The PDK used here is ASAP7 with modified .lib files: the timing, capacitance and power values were changed, while the .lef, .gds and wire RC files are unchanged. All results below are for the modified .lib, and differ from what the original PDK gives.

$ cat src/rtl/audio_level_meter.sv
// audio_level_meter: per-channel windowed mean/peak magnitude meter with a
// one-deep handshaked result register and sticky overrun flag.
module audio_level_meter #(
  parameter int DATA_W = 8,
  parameter int LOG2_WIN = 8,
  parameter int NUM_CH = 2,
  localparam int CH_W = (NUM_CH > 1) ? $clog2(NUM_CH) : 1,
  localparam int AW = DATA_W + LOG2_WIN
) (
  input  logic              clk,
  input  logic              rst_n,
  input  logic              audio_enable,
  input  logic [DATA_W-1:0] audio_data,
  input  logic [CH_W-1:0]   audio_ch,
  input  logic              mode,
  input  logic              clear,
  output logic [DATA_W-1:0] level,
  output logic [DATA_W-1:0] level_onehot,
  output logic [CH_W-1:0]   level_ch,
  output logic              level_valid,
  input  logic              level_ready,
  output logic              overrun
);
  typedef enum logic {START, ACCUM} st_e;
  st_e               st_q [NUM_CH];
  st_e               st_d [NUM_CH];
  logic [AW-1:0]     acc_q [NUM_CH];
  logic [AW-1:0]     acc_d [NUM_CH];
  logic [LOG2_WIN-1:0] cnt_q [NUM_CH];
  logic [LOG2_WIN-1:0] cnt_d [NUM_CH];
  logic              md_q [NUM_CH];
  logic              md_d [NUM_CH];
  logic              pv_q, pv_d;
  logic [DATA_W-1:0] pl_q, pl_d;
  logic [CH_W-1:0]   pc_q, pc_d;
  logic [DATA_W-1:0] level_q, level_d, oh_q, oh_d, oh_n;
  logic [CH_W-1:0]   lch_q, lch_d;
  logic              valid_q, valid_d, ovr_q, ovr_d;
  logic [2**CH_W-1:0] ch_mask;
  logic              ch_ok, take, first, last, md_eff, load;
  logic [CH_W-1:0]   ci;
  logic [DATA_W-1:0] mag;
  logic [AW-1:0]     base, acc_new;

  always_comb begin
    st_d = st_q;
    acc_d = acc_q;
    cnt_d = cnt_q;
    md_d = md_q;
    ch_mask = '0;
    for (int i = 0; i < 2**CH_W; i++) ch_mask[i] = (i < NUM_CH);
    ch_ok = ch_mask[audio_ch];
    ci = ch_ok ? audio_ch : '0;
    mag = audio_data[DATA_W-1] ? ~audio_data + 1'b1 : audio_data;
    first = (st_q[ci] == START);
    md_eff = first ? mode : md_q[ci];
    base = first ? '0 : acc_q[ci];
    acc_new = md_eff ? ((AW'(mag) > base) ? AW'(mag) : base) : base + AW'(mag);
    last = (cnt_q[ci] == '1);
    take = audio_enable && ch_ok && !clear;
    // completed windows sit one cycle in the pending stage before the output register
    pv_d = take && last;
    pl_d = md_eff ? DATA_W'(acc_new) : DATA_W'(acc_new >> LOG2_WIN);
    pc_d = ci;
    if (take) begin
      st_d[ci] = last ? START : ACCUM;
      acc_d[ci] = last ? '0 : acc_new;
      cnt_d[ci] = cnt_q[ci] + 1'b1;
      md_d[ci] = md_eff;
    end
    oh_n = '0;
    for (int i = 0; i < DATA_W; i++) if (pl_q[i]) oh_n = DATA_W'(1) << i;
    load = pv_q && !clear && (!valid_q || level_ready);
    level_d = load ? pl_q : level_q;
    oh_d = load ? oh_n : oh_q;
    lch_d = load ? pc_q : lch_q;
    valid_d = !clear && (load || (valid_q && !level_ready));
    ovr_d = !clear && (ovr_q || (pv_q && valid_q && !level_ready));
    if (clear) begin
      for (int i = 0; i < NUM_CH; i++) begin
        st_d[i] = START;
        acc_d[i] = '0;
        cnt_d[i] = '0;
      end
    end
  end

  always_ff @(posedge clk or negedge rst_n) begin
    if (!rst_n) begin
      for (int i = 0; i < NUM_CH; i++) begin
        st_q[i] <= START;
        acc_q[i] <= '0;
        cnt_q[i] <= '0;
        md_q[i] <= 1'b0;
      end
      pv_q <= 1'b0;
      pl_q <= '0;
      pc_q <= '0;
      level_q <= '0;
      oh_q <= '0;
      lch_q <= '0;
      valid_q <= 1'b0;
      ovr_q <= 1'b0;
    end else begin
      st_q <= st_d;
      acc_q <= acc_d;
      cnt_q <= cnt_d;
      md_q <= md_d;
      pv_q <= pv_d;
      pl_q <= pl_d;
      pc_q <= pc_d;
      level_q <= level_d;
      oh_q <= oh_d;
      lch_q <= lch_d;
      valid_q <= valid_d;
      ovr_q <= ovr_d;
    end
  end

  assign level = level_q;
  assign level_onehot = oh_q;
  assign level_ch = lch_q;
  assign level_valid = valid_q;
  assign overrun = ovr_q;
endmodule

$ cat config.mk
export PLATFORM = asap7
export DESIGN_NAME = audio_level_meter
export DESIGN_NICKNAME = d
export VERILOG_FILES = /design/src/rtl/audio_level_meter.sv
export SDC_FILE = /design/constraint.sdc
export NUM_CORES = 1
export LEC_CHECK = 0
export BC_NLDM_LIB_FILES = /design/modified/asap7sc7p5t_AO_RVT_FF_nldm_211120.lib /design/modified/asap7sc7p5t_INVBUF_RVT_FF_nldm_220122.lib /design/modified/asap7sc7p5t_OA_RVT_FF_nldm_211120.lib /design/modified/asap7sc7p5t_SIMPLE_RVT_FF_nldm_211120.lib /design/modified/asap7sc7p5t_SEQ_RVT_FF_nldm_220123.lib
export BUFFER_PORTS_ARGS = -buffer_cell BUFx2_ASAP7_75t_R
export CAP_MARGIN = 25
export CORE_UTILIZATION = 50
export CORNER = BC
export CTS_BUF_LIST = BUFx16f_ASAP7_75t_R
export DETAILED_ROUTE_END_ITERATION = 10
export HOLD_SLACK_MARGIN = 12.0
export PLACE_DENSITY_LB_ADDON = 0.12
export SYNTH_ARGS = -nofsm -noshare
export SYNTH_HDL_FRONTEND = slang
export SYNTH_SLANG_ARGS = --single-unit
$ cat constraint.sdc
# times in ps, capacitances in fF
create_clock -name clk -period 1140 [get_ports clk]
set_clock_uncertainty 5 [all_clocks]
set_input_delay 228 -clock clk [delete_from_list [all_inputs] [get_ports clk]]
set_output_delay 228 -clock clk [all_outputs]
set_load 0.5 [all_outputs]
$ cat asap7_excerpts/config.mk
# Excerpt of asap7/config.mk
# The design's config.mk overrides what is set with ?=.
export DONT_USE_CELLS          = *x1p*_ASAP7* *xp*_ASAP7*
export DONT_USE_CELLS          += SDF* ICG*
export PLACE_DENSITY ?= 0.60
export MIN_ROUTING_LAYER       ?= M2
export MIN_CLK_ROUTING_LAYER   ?= M4
export MAX_ROUTING_LAYER       ?= M7
$ cat asap7_excerpts/tech.lef
# Excerpt of asap7/lef/asap7_tech_1x_201209.lef
LAYER M1
  TYPE ROUTING ;
  DIRECTION VERTICAL ;
  PITCH 0.036 ;
  WIDTH 0.018 ;
END M1
LAYER M2
  TYPE ROUTING ;
  DIRECTION HORIZONTAL ;
  WIDTH 0.018 ;
  PITCH 0.045 0.036 ;
END M2
LAYER M3
  TYPE ROUTING ;
  DIRECTION VERTICAL ;
  PITCH 0.036 ;
  WIDTH 0.018 ;
END M3
LAYER M4
  TYPE ROUTING ;
  DIRECTION HORIZONTAL ;
  PITCH 0.048 ;
  WIDTH 0.024 ;
END M4
LAYER M5
  TYPE ROUTING ;
  DIRECTION VERTICAL ;
  PITCH 0.048 ;
  WIDTH 0.024 ;
END M5
LAYER M6
  TYPE ROUTING ;
  DIRECTION HORIZONTAL ;
  PITCH 0.064 ;
  WIDTH 0.032 ;
END M6
LAYER M7
  TYPE ROUTING ;
  DIRECTION VERTICAL ;
  PITCH 0.064 ;
  WIDTH 0.032 ;
  TYPE ROUTING ;
  DIRECTION VERTICAL ;
END M7
# Excerpt of asap7/lef/asap7sc7p5t_28_R_1x_220121a.lef
SITE asap7sc7p5t
  CLASS CORE ;
  SIZE 0.054 BY 0.270 ;
END asap7sc7p5t
$ cat asap7_excerpts/setRC.tcl
# Excerpt of asap7/setRC.tcl
# kohm/um and fF/um, for estimates until the routed wires are extracted.
set_layer_rc -layer M2 -resistance 4.62311E-02 -capacitance 1.84542E-01
set_layer_rc -layer M3 -resistance 3.63251E-02 -capacitance 1.53955E-01
set_layer_rc -layer M4 -resistance 2.03083E-02 -capacitance 1.89434E-01
set_layer_rc -layer M5 -resistance 1.93005E-02 -capacitance 1.71593E-01
set_layer_rc -layer M6 -resistance 1.18619E-02 -capacitance 1.76146E-01
set_layer_rc -layer M7 -resistance 1.25311E-02 -capacitance 1.47030E-01
set_wire_rc -signal -resistance 3.23151E-02 -capacitance 1.73323E-01
set_wire_rc -clock -resistance 5.13971E-02 -capacitance 1.44549E-01
$ cat asap7_excerpts/modified/cells.lib
/* modified .lib: these are not the original PDK's values */
/* An excerpt, not the whole library; the values are the modified ones that the flow read. Cells:
   for some kinds of gate, the type with the most instances after synthesis of run 1. Some cells of
   the worst setup path after layout of run 1 are included. Delay tables are given for some arcs of
   that path, cut to the rows and columns near its slews and loads. Of an arc's conditions, only
   those that set its delay on the path are kept. The other tables are samples, cut to their first
   index points. All files have the units and conditions of the first. Everything else is left out.
   */
/* /design/modified/asap7sc7p5t_AO_RVT_FF_nldm_211120.lib (modified) */
library (asap7sc7p5t_AO_RVT_FF_nldm_211120) {
  delay_model : table_lookup;
  capacitive_load_unit (1,ff);
  leakage_power_unit : "1pW";
  time_unit : "1ps";
  voltage_unit : "1V";
  input_threshold_pct_fall : 50;
  input_threshold_pct_rise : 50;
  nom_voltage : 0.77;
  output_threshold_pct_fall : 50;
  output_threshold_pct_rise : 50;
  slew_lower_threshold_pct_fall : 10;
  slew_lower_threshold_pct_rise : 10;
  slew_upper_threshold_pct_fall : 90;
  slew_upper_threshold_pct_rise : 90;
  lu_table_template (delay_template_7x7_x1) {
    variable_1 : input_net_transition;
    variable_2 : total_output_net_capacitance;
  }
  power_lut_template (power_template_7x7_x1) {
    variable_1 : input_transition_time;
    variable_2 : total_output_net_capacitance;
  }
  cell (AO21x1_ASAP7_75t_R) {
    area : 0.08748;
    leakage_power () {
      value : 43.468;
    }
    pin (Y) {
      direction : output;
      function : "(A1 * A2) + (B)";
      timing () {
        related_pin : "A2";
        timing_sense : positive_unate;
        timing_type : combinational;
        cell_fall (delay_template_7x7_x1) {
          index_1 ("10, 20, 40");
          index_2 ("2.88, 5.76, 11.52");
          values ( \
            "26.0241, 34.6589, 51.3961", \
            "29.3472, 37.9846, 54.7479", \
            "34.073, 42.8993, 59.7501" \
          );
        }
      }
      internal_power () {
        related_pin : "B";
        when : "(!A1 * !A2)";
        rise_power (power_template_7x7_x1) {
          index_1 ("5, 10, 20");
          index_2 ("0.72, 1.44");
          values ( \
            "0.117089, 0.122598", \
            "0.111467, 0.116", \
            "0.108175, 0.112284" \
          );
        }
      }
    }
    pin (A1) {
      direction : input;
      capacitance : 0.607608;
      rise_capacitance : 0.607608;
      fall_capacitance : 0.599365;
    }
    pin (A2) {
      direction : input;
      capacitance : 0.62149;
      rise_capacitance : 0.62149;
      fall_capacitance : 0.621321;
    }
    pin (B) {
      direction : input;
      capacitance : 0.621774;
      rise_capacitance : 0.614282;
      fall_capacitance : 0.621774;
    }
  }
}
/* /design/modified/asap7sc7p5t_INVBUF_RVT_FF_nldm_220122.lib (modified) */
library (asap7sc7p5t_INVBUF_RVT_FF_nldm_211120) {
  lu_table_template (delay_template_7x7_x1) {
    variable_1 : input_net_transition;
    variable_2 : total_output_net_capacitance;
  }
  cell (BUFx2_ASAP7_75t_R) {
    area : 0.0729;
    leakage_power () {
      value : 40.8799;
    }
    pin (Y) {
      direction : output;
      function : "A";
      timing () {
        related_pin : "A";
        timing_sense : positive_unate;
        timing_type : combinational;
        cell_rise (delay_template_7x7_x1) {
          index_1 ("5, 10, 20");
          index_2 ("23.04, 46.08");
          values ( \
            "49.4463, 85.0055", \
            "51.2399, 86.7947", \
            "54.4195, 89.9698" \
          );
        }
      }
    }
    pin (A) {
      direction : input;
      capacitance : 0.582812;
      rise_capacitance : 0.582812;
      fall_capacitance : 0.582473;
    }
  }
  cell (INVx1_ASAP7_75t_R) {
    area : 0.04374;
    leakage_power () {
      value : 25.7668;
    }
    pin (Y) {
      direction : output;
      function : "!A";
    }
    pin (A) {
      direction : input;
      capacitance : 0.574321;
      rise_capacitance : 0.57429;
      fall_capacitance : 0.574321;
    }
  }
  cell (INVx2_ASAP7_75t_R) {
    area : 0.05832;
    pin (Y) {
      direction : output;
      function : "!A";
      timing () {
        related_pin : "A";
        timing_sense : negative_unate;
        timing_type : combinational;
        cell_fall (delay_template_7x7_x1) {
          index_1 ("160, 320");
          index_2 ("11.52, 23.04, 46.08");
          values ( \
            "89.6833, 136.011, 205.833", \
            "115.076, 177.471, 269.579" \
          );
        }
      }
    }
    pin (A) {
      direction : input;
      capacitance : 1.10918;
      rise_capacitance : 1.10837;
      fall_capacitance : 1.10918;
    }
  }
}
/* /design/modified/asap7sc7p5t_OA_RVT_FF_nldm_211120.lib (modified) */
library (asap7sc7p5t_OA_RVT_FF_nldm_211120) {
  lu_table_template (delay_template_7x7_x1) {
    variable_1 : input_net_transition;
    variable_2 : total_output_net_capacitance;
  }
  cell (OA21x2_ASAP7_75t_R) {
    area : 0.10206;
    leakage_power () {
      value : 81.6912;
    }
    pin (Y) {
      direction : output;
      function : "(A1 * B) + (A2 * B)";
    }
    pin (A1) {
      direction : input;
      capacitance : 0.772946;
      rise_capacitance : 0.76265;
      fall_capacitance : 0.772946;
    }
    pin (A2) {
      direction : input;
      capacitance : 0.810612;
      rise_capacitance : 0.810612;
      fall_capacitance : 0.810526;
    }
    pin (B) {
      direction : input;
      capacitance : 0.795401;
      rise_capacitance : 0.795401;
      fall_capacitance : 0.786565;
    }
  }
  cell (OA31x2_ASAP7_75t_R) {
    area : 0.2187;
    pin (Y) {
      direction : output;
      function : "(A1 * B1) + (A2 * B1) + (A3 * B1)";
      timing () {
        related_pin : "A3";
        timing_sense : positive_unate;
        timing_type : combinational;
        cell_fall (delay_template_7x7_x1) {
          index_1 ("10, 20, 40, 80");
          index_2 ("2.88, 5.76");
          values ( \
            "22.1932, 26.7583", \
            "25.1743, 29.7057", \
            "29.4437, 34.1265", \
            "35.2138, 39.8658" \
          );
        }
      }
    }
    pin (A1) {
      direction : input;
      capacitance : 1.22107;
      rise_capacitance : 1.19841;
      fall_capacitance : 1.22107;
    }
    pin (A2) {
      direction : input;
      capacitance : 1.22646;
      rise_capacitance : 1.20657;
      fall_capacitance : 1.22646;
    }
    pin (A3) {
      direction : input;
      capacitance : 1.44836;
      rise_capacitance : 1.44836;
      fall_capacitance : 1.44637;
    }
    pin (B1) {
      direction : input;
      capacitance : 0.695205;
      rise_capacitance : 0.695205;
      fall_capacitance : 0.6858;
    }
  }
}
/* /design/modified/asap7sc7p5t_SIMPLE_RVT_FF_nldm_211120.lib (modified) */
library (asap7sc7p5t_SIMPLE_RVT_FF_nldm_250407) {
  lu_table_template (delay_template_7x7) {
    variable_1 : input_net_transition;
    variable_2 : total_output_net_capacitance;
  }
  power_lut_template (power_template_7x7) {
    variable_1 : input_transition_time;
    variable_2 : total_output_net_capacitance;
  }
  cell (AND2x2_ASAP7_75t_R) {
    area : 0.08748;
    cell_leakage_power : 39.2975;
    leakage_power () {
      value : 39.2975;
    }
    pin (Y) {
      direction : output;
      function : "(A * B)";
      timing () {
        related_pin : "A";
        timing_sense : positive_unate;
        timing_type : combinational;
        cell_rise (delay_template_7x7) {
          index_1 ("5, 10, 20");
          index_2 ("1.44, 2.88, 5.76");
          values ( \
            "16.1258, 18.887, 23.6501", \
            "17.2021, 19.9607, 24.7176", \
            "19.1231, 21.8963, 26.6672" \
          );
        }
      }
    }
    pin (A) {
      direction : input;
      capacitance : 0.684288;
      rise_capacitance : 0.684288;
      fall_capacitance : 0.670626;
    }
    pin (B) {
      direction : input;
      capacitance : 0.698183;
      rise_capacitance : 0.697128;
      fall_capacitance : 0.698183;
    }
  }
  cell (MAJx2_ASAP7_75t_R) {
    area : 0.13122;
    cell_leakage_power : 96.6396;
    leakage_power () {
      value : 96.6396;
    }
    pin (Y) {
      direction : output;
      function : "(A * B) + (A * C) + (B * C)";
      timing () {
        related_pin : "C";
        timing_sense : positive_unate;
        timing_type : combinational;
        when : "(!A * B)";
        cell_fall (delay_template_7x7) {
          index_1 ("10, 20");
          index_2 ("1.44, 2.88, 5.76");
          values ( \
            "33.124, 37.167, 43.8481", \
            "37.0074, 41.0419, 47.7266" \
          );
        }
      }
    }
    pin (A) {
      direction : input;
      capacitance : 0.798708;
      rise_capacitance : 0.798708;
      fall_capacitance : 0.798337;
    }
    pin (B) {
      direction : input;
      capacitance : 1.51335;
      rise_capacitance : 1.49998;
      fall_capacitance : 1.51335;
    }
    pin (C) {
      direction : input;
      capacitance : 1.30324;
      rise_capacitance : 1.30016;
      fall_capacitance : 1.30324;
    }
  }
  cell (NAND2x1_ASAP7_75t_R) {
    area : 0.08748;
    cell_leakage_power : 37.9719;
    leakage_power () {
      value : 37.9719;
    }
    pin (Y) {
      direction : output;
      function : "(!A) + (!B)";
      timing () {
        related_pin : "A";
        timing_sense : negative_unate;
        timing_type : combinational;
        cell_rise (delay_template_7x7) {
          index_1 ("5, 10");
          index_2 ("0.72, 1.44");
          values ( \
            "8.14269, 10.2451", \
            "9.86368, 11.9786" \
          );
        }
      }
      internal_power () {
        related_pin : "B";
        rise_power (power_template_7x7) {
          index_1 ("5, 10, 20");
          index_2 ("0.72, 1.44");
          values ( \
            "0.212373, 0.232193", \
            "0.193697, 0.210893", \
            "0.187094, 0.197381" \
          );
        }
      }
    }
    pin (A) {
      direction : input;
      capacitance : 1.24083;
      rise_capacitance : 1.24083;
      fall_capacitance : 1.20211;
    }
    pin (B) {
      direction : input;
      capacitance : 1.24263;
      rise_capacitance : 1.24078;
      fall_capacitance : 1.24263;
    }
  }
  cell (NOR2x1_ASAP7_75t_R) {
    area : 0.08748;
    cell_leakage_power : 25.6888;
    leakage_power () {
      value : 25.6888;
    }
    pin (Y) {
      direction : output;
      function : "(!A * !B)";
      timing () {
        related_pin : "A";
        timing_sense : negative_unate;
        timing_type : combinational;
        cell_rise (delay_template_7x7) {
          index_1 ("5, 10");
          index_2 ("0.72, 1.44");
          values ( \
            "8.23732, 10.5307", \
            "9.71692, 12.0835" \
          );
        }
      }
    }
    pin (A) {
      direction : input;
      capacitance : 1.1657;
      rise_capacitance : 1.12644;
      fall_capacitance : 1.1657;
    }
    pin (B) {
      direction : input;
      capacitance : 1.18148;
      rise_capacitance : 1.18148;
      fall_capacitance : 1.17939;
    }
  }
  cell (OR3x1_ASAP7_75t_R) {
    area : 0.08748;
    cell_leakage_power : 40.7718;
    leakage_power () {
      value : 40.7718;
    }
    pin (Y) {
      direction : output;
      function : "(A) + (B) + (C)";
      timing () {
        related_pin : "C";
        timing_sense : positive_unate;
        timing_type : combinational;
        cell_fall (delay_template_7x7) {
          index_1 ("40, 80, 160");
          index_2 ("0.72, 1.44");
          values ( \
            "49.2749, 54.4993", \
            "57.1602, 62.5983", \
            "70.3963, 76.2306" \
          );
        }
      }
    }
    pin (A) {
      direction : input;
      capacitance : 0.699454;
      rise_capacitance : 0.699454;
      fall_capacitance : 0.69814;
    }
    pin (B) {
      direction : input;
      capacitance : 0.65611;
      rise_capacitance : 0.643562;
      fall_capacitance : 0.65611;
    }
    pin (C) {
      direction : input;
      capacitance : 0.691507;
      rise_capacitance : 0.677484;
      fall_capacitance : 0.691507;
    }
  }
  cell (TIEHIx1_ASAP7_75t_R) {
    area : 0.04374;
    cell_leakage_power : 0.778361;
    leakage_power () {
      value : 0.778361;
    }
    pin (H) {
      direction : output;
      function : "1";
    }
  }
  cell (XNOR2x2_ASAP7_75t_R) {
    area : 0.16038;
    cell_leakage_power : 104.968;
    leakage_power () {
      value : 104.968;
    }
    pin (Y) {
      direction : output;
      function : "(A * B) + (!A * !B)";
      timing () {
        related_pin : "A";
        timing_sense : non_unate;
        timing_type : combinational;
        cell_rise (delay_template_7x7) {
          index_1 ("5, 10, 20");
          index_2 ("1.44, 2.88, 5.76");
          values ( \
            "28.2, 31.2837, 36.82", \
            "29.7714, 32.8624, 38.3931", \
            "32.5215, 35.6086, 41.1536" \
          );
        }
      }
    }
    pin (A) {
      direction : input;
      capacitance : 1.27704;
      rise_capacitance : 1.26948;
      fall_capacitance : 1.27704;
    }
    pin (B) {
      direction : input;
      capacitance : 1.19692;
      rise_capacitance : 1.19692;
      fall_capacitance : 1.0835;
    }
  }
}
/* /design/modified/asap7sc7p5t_SEQ_RVT_FF_nldm_220123.lib (modified) */
library (asap7sc7p5t_SEQ_RVT_FF_nldm_220123) {
  lu_table_template (delay_template_7x7) {
    variable_1 : input_net_transition;
    variable_2 : total_output_net_capacitance;
  }
  power_lut_template (passive_power_template_7x1) {
    variable_1 : input_transition_time;
  }
  cell (DFFASRHQNx1_ASAP7_75t_R) {
    area : 0.37908;
    leakage_power () {
      value : 171.604;
    }
    pin (QN) {
      direction : output;
      function : "IQN";
      timing () {
        related_pin : "CLK";
        timing_sense : non_unate;
        timing_type : rising_edge;
        cell_rise (delay_template_7x7) {
          index_1 ("5, 10");
          index_2 ("0.72, 1.44, 2.88");
          values ( \
            "62.8046, 68.8089, 78.7192", \
            "65.3803, 71.4017, 81.3168" \
          );
        }
      }
    }
    pin (CLK) {
      direction : input;
      capacitance : 0.518247;
      rise_capacitance : 0.518247;
      fall_capacitance : 0.518047;
      internal_power () {
        when : "(!D * !RESETN * !SETN * !QN)";
        rise_power (passive_power_template_7x1) {
          index_1 ("5, 10, 20");
          values ( \
            "0.451575, 0.445041, 0.438712" \
          );
        }
      }
    }
    pin (D) {
      direction : input;
      capacitance : 0.642132;
      rise_capacitance : 0.642132;
      fall_capacitance : 0.639126;
    }
    pin (RESETN) {
      direction : input;
      capacitance : 0.826996;
      rise_capacitance : 0.826996;
      fall_capacitance : 0.824312;
    }
    pin (SETN) {
      direction : input;
      capacitance : 1.19939;
      rise_capacitance : 1.19697;
      fall_capacitance : 1.19939;
    }
    ff (IQN,IQNN) {
      clear : "!SETN";
      clocked_on : "CLK";
      next_state : "!D";
      preset : "!RESETN";
    }
  }
}
Results with the modified .lib:
## The excerpt's cells in the synthesized netlist of run 1

Instances and area:

| library cell | count | area (µm²) |
|---|---|---|
| DFFASRHQNx1 | 80 | 30.326 |
| INVx1 | 66 | 2.887 |
| AO21x1 | 46 | 4.024 |
| NAND2x1 | 41 | 3.587 |
| AND2x2 | 37 | 3.237 |
| OA21x2 | 32 | 3.266 |
| OR3x1 | 28 | 2.449 |
| BUFx2 | 24 | 1.750 |
| XNOR2x2 | 20 | 3.208 |
| NOR2x1 | 20 | 1.750 |
| MAJx2 | 5 | 0.656 |
| OA31x2 | 4 | 0.875 |
| TIEHIx1 | 1 | 0.044 |
| other types (31) | 190 | 22.730 |
| all cells | 594 | 80.788 |

## Slew, load and delay along the final worst setup path of run 1

Extracted parasitics: loads include the wires, and delays are computed at the effective capacitance, not at the whole load.

| launch | value |
|---|---|
| path kind | input to register |
| input arrival | 228.0 ps |

Arcs:

| library cell | pins | edge in and out | input wire delay (ps) | input slew (ps) | fanout | output load (fF) | cell delay (ps) |
|---|---|---|---|---|---|---|---|
| BUFx2 | A -> Y | rise -> rise | 0.0 | 0.1 | 41 | 39.03 | 62.9 |
| INVx2 | A -> Y | rise -> fall | 21.8 | 165.5 | 14 | 15.22 | 104.5 |
| OAI21x1 | A1 -> Y | fall -> rise | 2.1 | 148.3 | 7 | 7.41 | 64.6 |
| FAx1 | B -> CON | rise -> fall | 0.4 | 84.5 | 2 | 2.23 | 58.1 |
| MAJx2 | A -> Y | fall -> fall | 0.2 | 71.2 | 1 | 1.45 | 54.1 |
| MAJx2 | C -> Y | fall -> fall | 0.2 | 17.1 | 2 | 2.71 | 39.3 |
| OA31x2 | A3 -> Y | fall -> fall | 0.2 | 20.8 | 3 | 2.90 | 25.3 |
| AO21x1 | A2 -> Y | fall -> fall | 0.2 | 14.8 | 10 | 9.13 | 45.1 |
| OR4x2 | C -> Y | fall -> fall | 1.8 | 63.8 | 4 | 4.32 | 91.7 |
| OR3x1 | C -> Y | fall -> fall | 0.2 | 45.7 | 2 | 1.21 | 54.0 |
| AO32x1 | A3 -> Y | fall -> fall | 0.1 | 23.1 | 1 | 0.73 | 32.6 |

| end of the path | value |
|---|---|
| arrival time | 887.3 ps |
| data required time | 1,167.4 ps |
| setup slack | 280.1 ps |

Results with the modified .lib:
==> impl_metrics.yaml, run 1 <==
worst_setup_path:
  r2r_cells: 12
  r2r_start: "st_q[0]$_DFFE_PN0P_"
  arrival_ps: 887
  crit_path_end_kind: "flip-flop"
  crit_fanout: 41
  cp.required_ps: 1167
  path_class: "in -> reg"
  r2r_end: "acc_q[30]$_DFFE_PN0P_"
  critPathLaunchType: "input port"
  regToRegSetupSlack_ps: 534
clock_tree:
  clk_pin_slew_ps: 10
  numCtsBuffers: 9
  clock-sinks: 80
  cts_tree: "done"
  htreeDepth: 3
  cts_resized: 0
  cts-hold-fix-buffers: 0
  cts_setup_buffers: 0
  clockRootBuffer: "BUFx16f"
  clockBufferDepth: 2
  clock_latency_ps: 45
floorplanning:
  die_y_um: 14.71
  ios: 34
  design.core.area_um2: 156.9
  initial_utilization_pct: 51.48
  dieArea_um2: 216.4
  row_count: 46
  dieWidth_um: 14.71
final_layout:
  area_delta_synth_final_pct: 13.03
  fill_cells: 839
  nNetsFinal: 705
  seqCellArea_um2: 30.33
  drive_gt1_share_pct: 29.97
  multi_input_area_um2: 44.61
  antennaDiodeCount: 0
global_routing:
  first_global_vias: 5349
  grt_use_total_pct: 9.668
  grt_overflow: 0
  grt_pass1_wl_um: 2667
  grt_max_degree: 47
sta:
  slew_violations: 0
  rsz0062_at_grt: "no"
  finalSetupTns_ps: 0
  max_clock_freq_ghz: 1.163
  hold_viol_final: 0
  maxSlewHeadroom_pct: 37.22
  setup_violations: 0
  tightest_slew_ps: 200.9
  hold_ws_ps: 59.99
  period_share_pct: 75.43
  post-route-min-period_ps: 859.9
hold_path:
  hold_depth: 1
  hp-class: "reg -> reg"
  hp-start: "overrun$_DFF_PN0_"
  holdPathEnd: "overrun$_DFF_PN0_"
power:
  swShare_pct: 29.88
  power_frac_seq_pct: 33.1
  power.density_mw_per_mm2: 3373
  switching_power_uw: 92.01
  p_leak_uw: 0.03082
  clkPwrFrac_pct: 47.9
  p_comb_share_pct: 19.0
  p_int_uw: 215.9
  irDropWorstVdd_mv: 1.300
  total_power_uw: 308.0
route:
  routed_wl_um: 1666
  drt-pass1-iter-count: 4
  via_count: 5879
  dr.first_iter.drc_count: 145
  vias_per_cell: 7.480
  drc_errors: 0
  ant_nets: 0
  wl_per_cell_um: 2.120
synth:
  ys_seq_area_share_pct: 37.54
  syn_area_um2: 80.79
  ys_ff_latch: 80
  synthCells: 594
  syn_area_per_cell_um2: 0.1360
  synth_warnings: 1
  synth-main-ff-cell: "DFFASRHQNx1"
  yosysUniqueCellTypes: 44
  async_flop_share_pct: 100.0
flow_run:
  cap_violations: 0
placed_design:
  portBuffers: 33
  gp_congestion: 0.5671
  hpwl_um: 1214
run_status:
  status: "finished clean"
worst max-delay path by stage:
stage,start,end,slack [ps],depth (start not counted)
6_report,audio_ch,acc_q[30]$_DFFE_PN0P_,280,11
5_1_grt,audio_ch,acc_q[30]$_DFFE_PN0P_,263,11
4_1_cts,audio_ch,acc_q[30]$_DFFE_PN0P_,299,11
3_5_place_dp,audio_ch,acc_q[30]$_DFFE_PN0P_,254,11
3_3_place_gp,audio_ch,acc_q[14]$_DFFE_PN0P_,264,11
2_1_floorplan,audio_ch,acc_q[14]$_DFFE_PN0P_,405,14
critical path: stages:
cell and delay (ps):
BUFx2 63, INVx2 104, OAI21x1 65, FAx1 58, MAJx2 54, MAJx2 39
OA31x2 25, AO21x1 45, OR4x2 92, OR3x1 54, AO32x1 33
cell usage in the layout (no fill, tap or decap), types with 11 or more instances in the layout:
cell and instances:
OR3x1 28, NOR2x1 20, DFFASRHQNx1 80, OAI21x1 12, AND2x2 37, AO21x1 46
OR2x2 19, INVx1 66, OA21x2 32, AOI21x1 12, OAI22x1 14, AO32x1 18
BUFx16f 11, TIEHIx1 80, NAND2x1 41, AND4x1 12, XNOR2x2 20, AND3x1 25
BUFx2 33
power groups by stage:
stage | sequential (uW) | combinational, uW | clock [uW]
after global placement | 104 | 57.1 | 0
final | 102 | 58.5 | 148
after global routing | 102 | 61.2 | 152
after floorplan | 103 | 49.4 | 0
after detailed placement | 104 | 57.9 | 0
after CTS | 102 | 58.1 | 149
synth_stat cells, types with 7 or more instances:
library cell / n / share of area (%)
OR3x2: 8 / 1.0
INVx1: 66 / 3.6
OR2x2: 19 / 2.1
XNOR2x2: 20 / 4.0
AND3x1: 25 / 2.7
DFFASRHQNx1: 80 / 38
AOI21x1: 12 / 1.7
AND2x2: 37 / 4.0
XOR2x2: 7 / 1.4
OAI22x1: 14 / 2.5
AO32x1: 18 / 2.6
OR3x1: 28 / 3.0
OA211x2: 9 / 1.3
AO21x1: 46 / 5.0
NAND2x1: 41 / 4.4
NOR2x1: 20 / 2.2
OA21x2: 32 / 4.0
BUFx2: 24 / 2.2
OAI21x1: 12 / 1.7
AND4x1: 12 / 1.5
cells by family after synthesis:
family                   Yosys count  share of synthesized area (%)
AO/OA/AOI/OAI                    166                          23.77
flip-flops                        80                          37.54
AND/OR/NAND/NOR                  215                          25.03
adder cells (fa/ha/maj)            6                          1.065
XOR/XNOR                          27                          5.360
buffers and inverters             99                          7.183
other                              1                        0.05414
metal layers:
layer | share of wire, % | track usage [%] | wire length [um]
M4 | 8.0 | 1.936 | 133
M2 | 38 | 22.36 | 636
M6 | 0 | 0 | 0
M3 | 52 | 20.22 | 859
M7 | 0 | 0 | 0
M5 | 2.2 | 2.424 | 37
layout make-up:
type | instances | share of cell area [%]
clock inverters | 5 | 0.9420
clock buffers | 11 | 3.864
multi-input cells | 414 | 48.86
tie cells | 80 | 3.832
inverters | 66 | 3.177
flip-flops and latches | 80 | 33.21
well taps | 92 | 2.938
repair buffers | 38 | 3.177
sequential cells by signal, summed over array words and instances, names as in the netlist, 2 cells and up:
| signal | cells |
|---|---|
| acc_q | 32 |
| level_onehot | 7 |
| st_q | 2 |
| cnt_q | 16 |
| pl_q | 8 |
| level | 8 |
| md_q | 2 |
through the flow:
stage,instances,cell area (um2),setup slack [ps],utilization (%)
2_1_floorplan,673,84.24,404.8,-
3_3_place_gp,769,86.78,263.9,55.30
3_5_place_dp,770,86.93,254.2,55.39
4_1_cts,786,91.31,299.4,58.18
5_1_grt,786,91.31,263.2,58.18
6_report,786,91.31,280.1,58.18
(Power assumes the default switching activity.)
==> run 2: changes to the inputs <==
Clock period 1140 ps to 740 ps, I/O delays scaled along.
Results with the modified .lib:
==> run 2 against run 1 <==
Sequential cell count stayed put. Sequential power is 54% higher. Largest power group unchanged. Combinational power is 52% higher. Critical path type unchanged. Wire length is 1.6% lower.
==> impl_metrics.yaml, run 2 (same netlist as run 1, synthesis figures left out) <==
run_status:
  status: "finished clean"
floorplanning:
  die_y_um: 14.71
  design.core.area_um2: 156.9
  ios: 34
  dieWidth_um: 14.71
  initial_utilization_pct: 51.48
  row_count: 46
  dieArea_um2: 216.4
worst_setup_path:
  path_class: "in -> reg"
  crit_path_end_kind: "flip-flop"
  cp.required_ps: 769
  critPathLaunchType: "input port"
  crit_fanout: 37
  r2r_cells: 12
  arrival_ps: 659
final_layout:
  largest_reg_flops: 32
  largestRegisters: "acc_q: 32 flops, cnt_q: 16 flops"
  largest_register: "acc_q"
  final_cell_mix: "DFFASRHQNx1 (80), TIEHIx1 (80), INVx1 (65)"
  area_delta_synth_final_pct: 12.67
  drive_gt1_share_pct: 30.32
  seqCellArea_um2: 30.33
  fill_cells: 842
  nNetsFinal: 707
  antennaDiodeCount: 0
  post-route-cell-area_um2: 91.02
  multi_input_area_um2: 44.61
placed_design:
  place_ws_ps: 71.18
  gp_congestion: 0.5696
  hpwl_um: 1195
  portBuffers: 33
  place_area_um2: 87.04
clock_tree:
  cts_tree: "done"
  cts_setup_buffers: 0
  clockBufferDepth: 2
  cts-hold-fix-buffers: 0
  cts_resized: 0
  clockRootBuffer: "BUFx16f"
  htreeDepth: 3
  clk_pin_slew_ps: 11
  clock-sinks: 80
  clock_latency_ps: 45
  numCtsBuffers: 9
hold_path:
  hp-class: "reg -> reg"
  hold_depth: 1
route:
  dr.first_iter.drc_count: 107
  wl_per_cell_um: 2.080
  via_count: 5803
  vias_per_cell: 7.364
  routed_wl_um: 1639
  ant_nets: 0
  drc_errors: 0
  drt-pass1-iter-count: 2
sta:
  finalSetupTns_ps: 0
  rsz0062_at_grt: "no"
  hold_ws_ps: 59.76
  post-route-min-period_ps: 629.4
  maxSlewHeadroom_pct: 45.03
  worst_slack_ps: 110.6
  max_clock_freq_ghz: 1.589
  hold_viol_final: 0
  tightest_slew_ps: 175.9
  setup_violations: 0
  period_share_pct: 85.05
  slew_violations: 0
power:
  p_leak_uw: 0.03078
  irDropWorstVdd_mv: 1.592
  power.density_mw_per_mm2: 5072
  total_power_uw: 461.7
global_routing:
  first_global_vias: 5235
  grt_pass1_wl_um: 2590
  grt_use_total_pct: 9.395
  grt_overflow: 0
  grt_max_degree: 43
flow_run:
  cap_violations: 0
run 2: critical path, stage by stage:
cell and delay [ps]:
BUFx2 18, BUFx3 42, OR3x4 97, AND2x2 28, OA21x2 20, OR4x1 56, AO21x1 49, OR4x2 92
OR3x1 54, AO32x1 33
run 2: layer usage:
metal	vias up	GRT usage [%]	wire length, um
M1	2183	-	-
M2	3284	21.32	618
M3	301	20.11	857
M4	35	1.712	125
M5	0	2.366	38
M6	0	0	0
M7	-	0	0
run 2: path summary, 6_finish.rpt:
check,start,end,slack [ps]
worst min-delay path,overrun$_DFF_PN0_,overrun$_DFF_PN0_,60
max in group asynchronous,rst_n,st_q[0]$_DFFE_PN0P_,507
worst max register to register,st_q[1]$_DFFE_PN0P_,acc_q[30]$_DFFE_PN0P_,138
worst min register to register,overrun$_DFF_PN0_,overrun$_DFF_PN0_,60
min in group asynchronous,rst_n,level[7]$_DFFE_PN0P_,110
worst max-delay path,audio_ch,acc_q[30]$_DFFE_PN0P_,111
run 2: per-stage QoR:
stage,utilization [%],std cells
after floorplan,-,673
after global placement,55.46,772
after detailed placement,55.46,772
after CTS,58.00,788
after global routing,58.00,788
final,58.00,788
run 2: power by group:
part	leakage [uW]	switching, uW	internal, uW	total [uW]
Clock	0.00187	76.5	139	216
Combinational	0.0215	57.6	31.5	89.1
Sequential	0.00744	7.22	150	157
Total	0.0308	141	320	462
run 2: layout make-up:
type                            instances  share of cell area, %
Multi-Input combinational cell        414                  49.01
Sequential cell                        80                  33.32
Tie cell                               80                  3.844
Clock buffer                           10                  3.524
Timing Repair Buffer                   40                  3.316
Inverter                               66                  3.188
Tap cell                               92                  2.947
Clock inverter                          6                 0.8490
==> run 3: changes to the inputs <==
Settings changed: RECOVER_POWER set to 25.
Results with the modified .lib:
==> run 3 against run 2 <==
Design area hardly changed. Die area unchanged. Clock power hardly changed. Global-route usage stayed put. Combinational power hardly changed. Final cell count stayed put. Wire length about the same. Utilization hardly changed. First-iteration DRC count stayed put. Hold slack about the same.
==> impl_metrics.yaml, run 3 (same netlist as run 1, synthesis figures left out) <==
run_status:
  status: "finished clean"
power:
  p_int_uw: 320.3
  p_leak_uw: 0.03076
  p_comb_share_pct: 19.3
  switching_power_uw: 141.3
  power.density_mw_per_mm2: 5073
  swShare_pct: 30.61
  power_frac_seq_pct: 34.0
  clkPwrFrac_pct: 46.7
  irDropWorstVdd_mv: 1.593
clock_tree:
  clockBufferDepth: 2
  cts-hold-fix-buffers: 0
  htreeDepth: 3
  clk_pin_slew_ps: 11
  clock_latency_ps: 45
  clock-sinks: 80
  cts_tree: "done"
  numCtsBuffers: 9
  clockRootBuffer: "BUFx16f"
  cts_resized: 0
  cts_setup_buffers: 0
hold_path:
  hp-class: "reg -> reg"
  hold_depth: 1
worst_setup_path:
  critPathLaunchType: "input port"
  crit_fanout: 37
  crit_path_end_kind: "flip-flop"
  cpPeakStageDelay_ps: 105
  arrival_ps: 684
  path_cells: "BUFx2 > BUFx2 > OR3x4 > AND2x2 > OA21x2 > OR4x1 > AO21x1 > OR4x2 > OR3x1 > AO32x1"
  r2r_cells: 12
  critPathSlowestCell: "OR3x4"
  path_class: "in -> reg"
  cp.required_ps: 769
  path_common_cell: "BUFx2"
sta:
  period_share_pct: 88.48
  finalSetupTns_ps: 0
  slew_violations: 0
  hold_viol_final: 0
  post-route-min-period_ps: 654.8
  max_clock_freq_ghz: 1.527
  setup_violations: 0
  tightest_slew_ps: 175.4
  maxSlewHeadroom_pct: 45.18
  worst_slack_ps: 85.24
  rsz0062_at_grt: "no"
route:
  routed_wl_um: 1638
  dr.first_iter.drc_count: 107
  drc_errors: 0
  vias_per_cell: 7.359
  via_count: 5799
  drt-pass1-iter-count: 2
  dr_wl_m3_um: 857
  wl_per_cell_um: 2.079
  ant_nets: 0
  m4WireLength_um: 125
  drt-m2-wl_um: 618
final_layout:
  largest_reg_flops: 32
  drive_gt1_share_pct: 30.32
  nNetsFinal: 707
  largest_register: "acc_q"
  largestRegisters: "acc_q: 32 flops, cnt_q: 16 flops"
  final_cell_mix: "DFFASRHQNx1 (80), TIEHIx1 (80), INVx1 (65)"
  antennaDiodeCount: 0
  area_delta_synth_final_pct: 12.63
floorplanning:
  row_count: 46
  ios: 34
  dieWidth_um: 14.71
  dieArea_um2: 216.4
  design.core.area_um2: 156.9
  die_y_um: 14.71
  initial_utilization_pct: 51.48
placed_design:
  hpwl_um: 1195
  portBuffers: 33
  place_ws_ps: 71.18
  gp_congestion: 0.5696
flow_run:
  cap_violations: 0
global_routing:
  grt_max_degree: 43
  grt_use_total_pct: 9.395
  grt_overflow: 0
  first_global_vias: 5235
  grt_pass1_wl_um: 2590
run 3: through the flow:
step                      std cells  hold WS, ps  power [uW]  util, %  instance area (um2)
after floorplan                 673        56.58       234.7        -                84.24
after global placement          772        58.62       247.9    55.46                87.04
after detailed placement        772        59.02       248.3    55.46                87.04
after CTS                       788        60.10       462.6    58.00                91.02
after global routing            788        61.24       472.5    57.98                90.99
final                           788        59.76       461.6    57.98                90.99
run 3: cell type report:
| class | count | area, um2 |
|---|---|---|
| multi-input combinational | 414 | 44.61 |
| sequential | 80 | 30.33 |
| fill | 841 | 65.95 |
| inverter | 66 | 2.901 |
| clock inverter | 6 | 0.7727 |
| timing repair buffer | 40 | 2.989 |
| tap | 92 | 2.683 |
| clock buffer | 10 | 3.208 |
| tie | 80 | 3.499 |
run 3: final timing paths:
check | start | endpoint | slack (ps)
setup / recovery | audio_ch | acc_q[30]$_DFFE_PN0P_ | 85
hold / removal | overrun$_DFF_PN0_ | overrun$_DFF_PN0_ | 60
setup reg to reg | st_q[1]$_DFFE_PN0P_ | acc_q[30]$_DFFE_PN0P_ | 138
hold reg to reg | overrun$_DFF_PN0_ | overrun$_DFF_PN0_ | 60
max in group asynchronous | rst_n | st_q[0]$_DFFE_PN0P_ | 489
min in group asynchronous | rst_n | level[7]$_DFFE_PN0P_ | 110
run 3: power groups by stage:
stage | combinational [uW] | sequential [uW] | clock, uW
after detailed placement | 88.4 | 160 | 0
after global routing | 92.8 | 157 | 223
after global placement | 88.1 | 160 | 0
final | 89.0 | 157 | 216
after CTS | 88.6 | 157 | 217
after floorplan | 76.0 | 159 | 0
run 3: per-layer routing:
metal  vias up  global-route usage (%)  share of wire [%]
M5           0                   2.366                2.3
M7           -                       0                  0
M1        2183                       -                  -
M6           0                       0                  0
M3         299                   20.11                 52
M4          35                   1.712                7.6
M2        3282                   21.32                 38
run 3: worst max-delay path: cells and delay by family:
family          cells  cell delay, ps
compound gates      3             101
buf+inv             2              78
simple gates        5             334
